$ cat config.mk
export PLATFORM = asap7
export DESIGN_NAME = ucie_fdi_flit_sink
export DESIGN_NICKNAME = d
export VERILOG_FILES = /design/src/rtl/ucie_fdi_pkg.sv /design/src/rtl/ucie_sync_fifo.sv /design/src/rtl/ucie_fdi_flit_sink.sv
export SDC_FILE = /design/constraint.sdc
export NUM_CORES = 2
export LEC_CHECK = 0
export BUFFER_PORTS_ARGS = -buffer_cell BUFx2_ASAP7_75t_R
export CAP_MARGIN = 30
export CORE_ASPECT_RATIO = 1.2
export CORE_UTILIZATION = 50
export CORNER = BC
export DETAILED_ROUTE_END_ITERATION = 10
export PLACE_DENSITY = 0.74
export SLEW_MARGIN = 20
export SYNTH_ARGS = -nofsm -noshare
export SYNTH_HDL_FRONTEND = slang
export SYNTH_HIERARCHICAL = 1
export SYNTH_MINIMUM_KEEP_SIZE = 0
export SYNTH_SLANG_ARGS = --single-unit
$ cat constraint.sdc
# times in ps, capacitances in fF
create_clock -name clk -period 350 [get_ports clk]
set_clock_uncertainty 15 [all_clocks]
set_input_delay 70 -clock clk [delete_from_list [all_inputs] [get_ports clk]]
set_output_delay 70 -clock clk [all_outputs]
set_load 1 [all_outputs]
$ cat src/rtl/ucie_fdi_pkg.sv
// ============================================================================
// Module   : ucie_fdi_pkg
// Brief    : Shared types and helpers for the UCIe FDI receive-side blocks.
// Revision : 1.0 - initial release
// ============================================================================
`default_nettype none

package ucie_fdi_pkg;

   // Width of a VC index for a given VC count (at least one bit).
   function automatic int vc_width(input int num_vcs);
      return (num_vcs > 1) ? $clog2(num_vcs) : 1;
   endfunction

   localparam int FDI_FLIT_WIDTH = 256;
   localparam int FDI_NUM_VCS    = 8;
   localparam int FDI_VC_WIDTH   = vc_width(FDI_NUM_VCS);

   // One flit as it travels toward the protocol layer (default geometry).
   typedef struct packed {
      logic [FDI_FLIT_WIDTH-1:0] data;
      logic                      sop;
      logic                      eop;
      logic [3:0]                be;
      logic [FDI_VC_WIDTH-1:0]   vc;
   } fdi_flit_t;

   // Packet framing tracker.
   typedef enum logic [0:0] {
      ST_IDLE   = 1'b0,
      ST_IN_PKT = 1'b1
   } frame_state_t;

endpackage

`default_nettype wire

$ cat src/rtl/ucie_sync_fifo.sv
// ============================================================================
// Module   : ucie_sync_fifo
// Brief    : Single-clock FIFO with occupancy count and synchronous flush.
// Revision : 1.0 - initial release
// ============================================================================
`default_nettype none

module ucie_sync_fifo #(
   parameter int WIDTH = 8,
   parameter int DEPTH = 8
) (
   input  logic                     clk,
   input  logic                     resetn,
   input  logic                     flush,
   input  logic                     push,
   input  logic [WIDTH-1:0]         push_data,
   input  logic                     pop,
   output logic [WIDTH-1:0]         pop_data,
   output logic [$clog2(DEPTH):0]   count,
   output logic                     empty,
   output logic                     full
);

   localparam int AW = $clog2(DEPTH);

   logic [WIDTH-1:0] r_mem [DEPTH];
   logic [AW-1:0]    r_wr_ptr;
   logic [AW-1:0]    r_rd_ptr;
   logic [AW:0]      r_count;
   logic             w_push;
   logic             w_pop;

   assign empty    = (r_count == '0);
   assign full     = (r_count == (AW+1)'(DEPTH));
   assign count    = r_count;
   assign pop_data = r_mem[r_rd_ptr];
   assign w_push   = push & ~full;
   assign w_pop    = pop & ~empty;

   // Pointer and occupancy tracking; flush empties the FIFO in one edge.
   always_ff @(posedge clk or negedge resetn) begin
      if (!resetn) begin
         r_wr_ptr <= '0;
         r_rd_ptr <= '0;
         r_count  <= '0;
      end else if (flush) begin
         r_wr_ptr <= '0;
         r_rd_ptr <= '0;
         r_count  <= '0;
      end else begin
         if (w_push) r_wr_ptr <= r_wr_ptr + 1'b1;
         if (w_pop)  r_rd_ptr <= r_rd_ptr + 1'b1;
         case ({w_push, w_pop})
            2'b10:   r_count <= r_count + 1'b1;
            2'b01:   r_count <= r_count - 1'b1;
            default: r_count <= r_count;
         endcase
      end
   end

   // Storage; cleared on reset so the head reads as zero while empty.
   always_ff @(posedge clk or negedge resetn) begin
      if (!resetn) begin
         for (int i = 0; i < DEPTH; i++) r_mem[i] <= '0;
      end else if (w_push && !flush) begin
         r_mem[r_wr_ptr] <= push_data;
      end
   end

endmodule

`default_nettype wire

$ cat src/rtl/ucie_fdi_flit_sink.sv
// ============================================================================
// Module   : ucie_fdi_flit_sink
// Brief    : FDI receive endpoint: flit cancel staging, framing check,
//            protocol-layer FIFO and per-VC credit return.
// Revision : 1.0 - initial release
// ============================================================================
`default_nettype none

module ucie_fdi_flit_sink
   import ucie_fdi_pkg::*;
#(
   parameter int FLIT_WIDTH = 256,
   parameter int NUM_VCS    = 8,
   parameter int DEPTH      = 8,
   parameter int VC_LSB     = 0
) (
   input  logic                              clk,
   input  logic                              resetn,
   input  logic                              link_up,
   input  logic                              lp_rx_active_req,
   output logic                              pl_rx_active_sts,
   input  logic                              pl_flit_valid,
   input  logic [FLIT_WIDTH-1:0]             pl_flit_data,
   input  logic                              pl_flit_sop,
   input  logic                              pl_flit_eop,
   input  logic [3:0]                        pl_flit_be,
   input  logic                              pl_flit_cancel,
   output logic                              lp_flit_ready,
   output logic [NUM_VCS-1:0]                lp_credit_return,
   output logic                              out_valid,
   input  logic                              out_ready,
   output logic [FLIT_WIDTH-1:0]             out_data,
   output logic                              out_sop,
   output logic                              out_eop,
   output logic [3:0]                        out_be,
   output logic [vc_width(NUM_VCS)-1:0]      out_vc,
   output logic                              proto_err
);

   localparam int VCW = vc_width(NUM_VCS);
   localparam int CW  = $clog2(DEPTH) + 1;
   localparam int EW  = FLIT_WIDTH + 6 + VCW;

   logic                  r_rx_active_sts;
   logic                  r_stage_v;
   logic [FLIT_WIDTH-1:0] r_stage_data;
   logic                  r_stage_sop;
   logic                  r_stage_eop;
   logic [3:0]            r_stage_be;
   logic [VCW-1:0]        r_cur_vc;
   logic                  r_proto_err;
   logic [NUM_VCS-1:0]    r_credit;
   frame_state_t          r_state;
   frame_state_t          w_state_nxt;
   logic                  w_frame_err;

   logic                  w_ready;
   logic                  w_accept;
   logic                  w_commit;
   logic [VCW-1:0]        w_commit_vc;
   logic                  w_pop;
   logic [EW-1:0]         w_push_data;
   logic [EW-1:0]         w_head;
   logic [CW-1:0]         w_count;
   logic                  w_empty;
   logic                  w_full;

   // Occupancy includes the staged flit so a commit can never find the FIFO full.
   assign w_ready     = link_up & r_rx_active_sts &
                        ((w_count + CW'(r_stage_v)) < CW'(DEPTH));
   assign w_accept    = pl_flit_valid & w_ready;
   assign w_commit    = r_stage_v & ~pl_flit_cancel & link_up & ~w_full;
   assign w_commit_vc = r_stage_sop ? r_stage_data[VC_LSB +: VCW] : r_cur_vc;
   assign w_push_data = {w_commit_vc, r_stage_be, r_stage_eop, r_stage_sop, r_stage_data};
   assign w_pop       = ~w_empty & out_ready;

   // Rx-active status follows the request one cycle later while trained.
   always_ff @(posedge clk or negedge resetn) begin
      if (!resetn) r_rx_active_sts <= 1'b0;
      else         r_rx_active_sts <= lp_rx_active_req & link_up;
   end

   // One-flit staging register that holds a flit until its cancel window passes.
   always_ff @(posedge clk or negedge resetn) begin
      if (!resetn) begin
         r_stage_v    <= 1'b0;
         r_stage_data <= '0;
         r_stage_sop  <= 1'b0;
         r_stage_eop  <= 1'b0;
         r_stage_be   <= '0;
      end else if (!link_up) begin
         r_stage_v    <= 1'b0;
      end else begin
         r_stage_v <= w_accept;
         if (w_accept) begin
            r_stage_data <= pl_flit_data;
            r_stage_sop  <= pl_flit_sop;
            r_stage_eop  <= pl_flit_eop;
            r_stage_be   <= pl_flit_be;
         end
      end
   end

   // Current VC only moves on a committed SOP, so a cancelled SOP leaves it alone.
   always_ff @(posedge clk or negedge resetn) begin
      if (!resetn)                       r_cur_vc <= '0;
      else if (!link_up)                 r_cur_vc <= '0;
      else if (w_commit && r_stage_sop)  r_cur_vc <= w_commit_vc;
   end

   // Framing state register.
   always_ff @(posedge clk or negedge resetn) begin
      if (!resetn) r_state <= ST_IDLE;
      else         r_state <= w_state_nxt;
   end

   // Framing next-state and error detection on each committed flit.
   always_comb begin
      w_state_nxt = r_state;
      w_frame_err = 1'b0;
      if (!link_up) begin
         w_state_nxt = ST_IDLE;
      end else if (w_commit) begin
         w_frame_err = r_stage_sop ? (r_state == ST_IN_PKT) : (r_state == ST_IDLE);
         if (r_stage_eop)      w_state_nxt = ST_IDLE;
         else if (r_stage_sop) w_state_nxt = ST_IN_PKT;
      end
   end

   // Sticky framing error, cleared only by link-down.
   always_ff @(posedge clk or negedge resetn) begin
      if (!resetn)          r_proto_err <= 1'b0;
      else if (!link_up)    r_proto_err <= 1'b0;
      else if (w_frame_err) r_proto_err <= 1'b1;
   end

   // Credit pulse for the VC of a departing EOP; an issued pulse survives link-down.
   always_ff @(posedge clk or negedge resetn) begin
      if (!resetn) begin
         r_credit <= '0;
      end else begin
         r_credit <= '0;
         if (w_pop && out_eop && link_up) r_credit[out_vc] <= 1'b1;
      end
   end

   ucie_sync_fifo #(
      .WIDTH (EW),
      .DEPTH (DEPTH)
   ) u_fifo (
      .clk       (clk),
      .resetn    (resetn),
      .flush     (~link_up),
      .push      (w_commit),
      .push_data (w_push_data),
      .pop       (w_pop),
      .pop_data  (w_head),
      .count     (w_count),
      .empty     (w_empty),
      .full      (w_full)
   );

   assign {out_vc, out_be, out_eop, out_sop, out_data} = w_head;
   assign out_valid        = ~w_empty;
   assign lp_flit_ready    = w_ready;
   assign pl_rx_active_sts = r_rx_active_sts;
   assign lp_credit_return = r_credit;
   assign proto_err        = r_proto_err;

endmodule

`default_nettype wire
==> impl_summary.log <==
[metrics] final cycle utilization of the critical path: 129.7%
[metrics] clock edge transition at the registers on the reported setup and hold paths: between 10 and 15 ps
[metrics] final critical-path setup slack: -104.0 ps
[metrics] worst hold path endpoint: r_stage_data[15]$_DFFE_PN0P_
[metrics] power density relative to cell area: 11,030 mW/mm^2
[metrics] unrepaired setup endpoints after global routing: yes
[metrics] combined global-route utilization of all metal layers: 12.98%
[metrics] endpoint of the most critical register-to-register path: r_stage_data[65]$_DFFE_PN0P_
[metrics] Detailed Route WL: 42,800 um
[metrics] Initial DRC Count: 3,477
[metrics] final design area excluding fillers: 0.002091 sq mm
[metrics] library cells used by synthesis: 34
[metrics] worst min-delay path class: in -> reg
[metrics] final slew viol count: 0
[metrics] count of final setup violators: 428
[metrics] peak clock frequency supported by timing: 2203 MHz
[metrics] Hold Crit Start: pl_flit_data[15]
[metrics] post-synthesis cell type with the largest combined area: DFFASRHQNx1
[metrics] fraction of power consumed by combinational cells: 17.4%
[metrics] library cell used as clock root buffer: BUFx16f
[metrics] cell seen most often among critical-path stages: BUFx6f
[metrics] max-slew headroom at the worst pin: a little over a tenth
[metrics] slack of the worst reg-to-reg path: -51 ps
[metrics] CTS max path bufs: 4
[metrics] drc violations: 0
[metrics] vias in the first global route: 112,200
[metrics] portion of total power attributed to sequential cells: around 43%
[metrics] data required time of the critical path: approximately 270 ps
[metrics] violations in the final reports: negative setup slack
[metrics] effective utilization at floorplan: about 50%
[metrics] final critical-path required period: 454.0 ps
[metrics] Clock H-tree levels: 3
[metrics] crit path capture type: output pin
[metrics] insertion delay to the later sink of the worst-skew pair: 105 ps
[metrics] fraction of synthesized cell area taken by the top area cell type: 51.54%
[metrics] total power: 23,060 uW
[metrics] Leak: 1.301 uW
[metrics] Mapped Avg Cell Area: 0.1443 sq um
[metrics] number of cells on the worst hold path: 5
[metrics] clock tree from TritonCTS: done
[metrics] share of cells above drive strength 1: 25.67%
[metrics] worst reg2reg path depth: 8
[metrics] Port Buf Inserts: 545
[metrics] critical path's largest stage delay: ~67 ps
[metrics] status: finished with violations
[metrics] number of buffers created by CTS: 120
[metrics] register bit count reported by yosys: ~2,400
[metrics] Final nets: 16,370
[metrics] final RePlAce weighted congestion: 0.5827
[metrics] Critical Path Slowest Stage Cell: OA211x2
[metrics] DR WL/cell: 2.529 um
[metrics] Worst R2R Start: u_fifo/count[1]$_DFFE_PN0P_
[metrics] routed via count divided by cell count: roughly 7.6
[metrics] Util after Layout: 59.21%
[metrics] clock sink count: 2,407
[metrics] number of cells produced by synthesis: ~12,000
[metrics] Critical Path, Cell by Cell: BUFx6f -> BUFx6f -> BUFx12f -> OA211x2 -> OR3x1 -> OA21x2 -> BUFx2
[metrics] die height: around 67 um
[metrics] number of maximum-capacitance violations: 0
[metrics] Seq/Total Area, Yosys: 51.54%
[metrics] total of warnings raised by yosys: 33
[metrics] commonest cells after routing, fill and taps aside: 2,407 x DFFASRHQNx1, 2,407 x TIEHIx1, 2,391 x AO21x1
[metrics] largest net degree at the start of global routing: 90
[metrics] cell area reported after detailed placement: ~0.0019 sq mm
[metrics] Die Footprint: 0.003784 sq mm
[metrics] final hold violation count: 0
[metrics] # IOs: 546
[metrics] internal power component: around 17,000 uW
[metrics] worst setup path class: reg -> out
[metrics] Syn Std Cell Area: 0.001770 sq mm
[metrics] switching power as a share of total power: a little over a quarter
[metrics] detailed placer's ending HPWL: 27,810 um
[metrics] layout overhead on the synthesized area: 18.12%
[metrics] arrival time at the worst endpoint: 369 ps
[metrics] vias: 128,700
[metrics] number of inserted diodes: 0
[metrics] std cell rows: 241
[metrics] Clk pwr share: between 30% and 40%
[metrics] largest voltage drop on the vdd net: 11.22 mV
[metrics] net switching component of the power: 6172 uW
[metrics] wire length of the first global-routing pass: 63,720 um
[metrics] startpoint type of the worst setup path: register
[metrics] placeable core region: 0.003531 sq mm
[metrics] floorplan die width: 56.32 um
[metrics] maximum fanout count along the critical path: 77
[metrics] top cells by area, synth: DFFASRHQNx1 52%, AO21x1 12%, NOR2x1 11%
[metrics] detailed-router iteration count before antenna repair: 6
[metrics] number of nets still failing antenna checks after routing: 0
[metrics] pin slew with the least headroom to its limit: 285.9 ps
[metrics] grt ovf: 0
-- how the worst max path moves through the flow --
| stage | start | endpoint | slack [ps] | depth (start not counted) |
|---|---|---|---|---|
| 2_1_floorplan | u_fifo/count[1]$_DFFE_PN0P_ | u_fifo/count[2]$_DFFE_PN0P_ | 44 | 14 |
| 3_3_place_gp | u_fifo/r_rd_ptr[0]$_DFFE_PN0P_ | out_data[251] | -0.5 | 7 |
| 3_5_place_dp | u_fifo/r_rd_ptr[0]$_DFFE_PN0P_ | out_data[251] | -0.6 | 7 |
| 4_1_cts | u_fifo/r_rd_ptr[0]$_DFFE_PN0P_ | out_data[70] | -102 | 7 |
| 5_1_grt | u_fifo/r_rd_ptr[0]$_DFFE_PN0P_ | out_data[110] | -98 | 9 |
| 6_report | u_fifo/r_rd_ptr[1]$_DFFE_PN0P_ | out_data[235] | -104 | 7 |
-- critical path, delay by kind of cell, from the launching register on --
kind	cells	cell delay, ps
compound gates	2	81
flops	1	43
buf+inv	4	63
simple gates	1	21
-- synth_stat cells --
library cell  instances
NOR2x1             2125
AOI221x1              1
XNOR2x2               7
OR4x1               263
OA211x2             796
INVx2                 1
OR3x1               266
BUFx6f              122
OAI21x1             265
BUFx4f                6
OR3x2                 1
DFFASRHQNx1        2407
OR5x1                 1
NOR3x1                1
TIEHIx1               2
NAND2x1             802
OA31x2                1
FAx1                  1
INVx1              1093
AND5x1                4
AND2x2               10
OA21x2              530
INVx5                 1
AND3x1               15
AOI211x1              1
AND4x1                9
AOI21x1               1
AO21x1             2391
BUFx12f              10
AO22x1                1
BUFx3               181
OA33x2                1
OR2x2               269
BUFx2               684
-- stage by stage --
step	setup TNS [ps]	instances	worst slack (ps)	hold slack [ps]
after floorplan	0	14670	44.03	27.91
after global placement	-0.4830	15560	-0.4830	29.65
after detailed placement	-0.5523	15560	-0.5523	29.95
after CTS	-24545	16860	-102.0	0.03608
after global routing	-24853	16930	-97.74	10.75
final	-21772	16930	-104.0	20.30
-- power by group through the flow --
stage          combinational, uW  sequential, uW  clock [uW]
3_3_place_gp                3550           10200           0
5_1_grt                     4190            9990        9370
3_5_place_dp                3570           10200           0
2_1_floorplan               2560           10200           0
6_report                    4010            9980        9070
4_1_cts                     3950            9990        9090
-- metal layers --
metal	GRT usage [%]	up-vias	routed length (um)
M4	2.597	631	5582
M5	1.660	2	830
M6	0	0	0
M3	27.43	10080	21760
M2	32.01	72270	14620
M7	0	-	0
M1	-	45690	-
-- timing repair --
| action | 4_1_cts | 5_1_grt |
|---|---|---|
| hold buffers | 1038 | 0 |
| endpoints found under the hold margin | 772 | 0 |
| cloned | 20 | 35 |
| setup endpoints to repair | 266 | 504 |
| setup buffers | 20 | 31 |
| resized for setup | 189 | 162 |
| pin swaps | 27 | 48 |
-- cell families (layout without fill, tap and decap cells) --
family                     Yosys count  after routing  share of synthesized area, %
buffers and inverters             2098           3624                         7.613
other                                2           2407                      0.004942
and+or+nand+nor                   3766           3766                         18.85
AOI/OAI and AO/OA                 3988           3988                         21.92
DFF                               2407           2407                         51.54
adders and majority gates            1              1                       0.01153
xor gates and xnor gates             7              7                       0.06342
-- state kept, by name, summed over array words and instances, names as in the netlist, 3 cells and up --
name / count
r_stage_data: 256
u_fifo/r_rd_ptr: 3
u_fifo/count: 4
r_cur_vc: 3
u_fifo/r_mem: 2120
r_stage_be: 4
u_fifo/r_wr_ptr: 3
lp_credit_return: 8
-- layout make-up --
class	instances	area, sq um
clock buffer	161	60.16
clock inverter	60	5.759
fill	16870	1440
inverter	1095	48.17
multi-input combinational	7762	723.8
sequential	2407	912.4
tap	725	21.14
tie	2407	105.3
timing repair buffer	2308	214.3
Note: power is estimated with default switching activity, not from simulation.
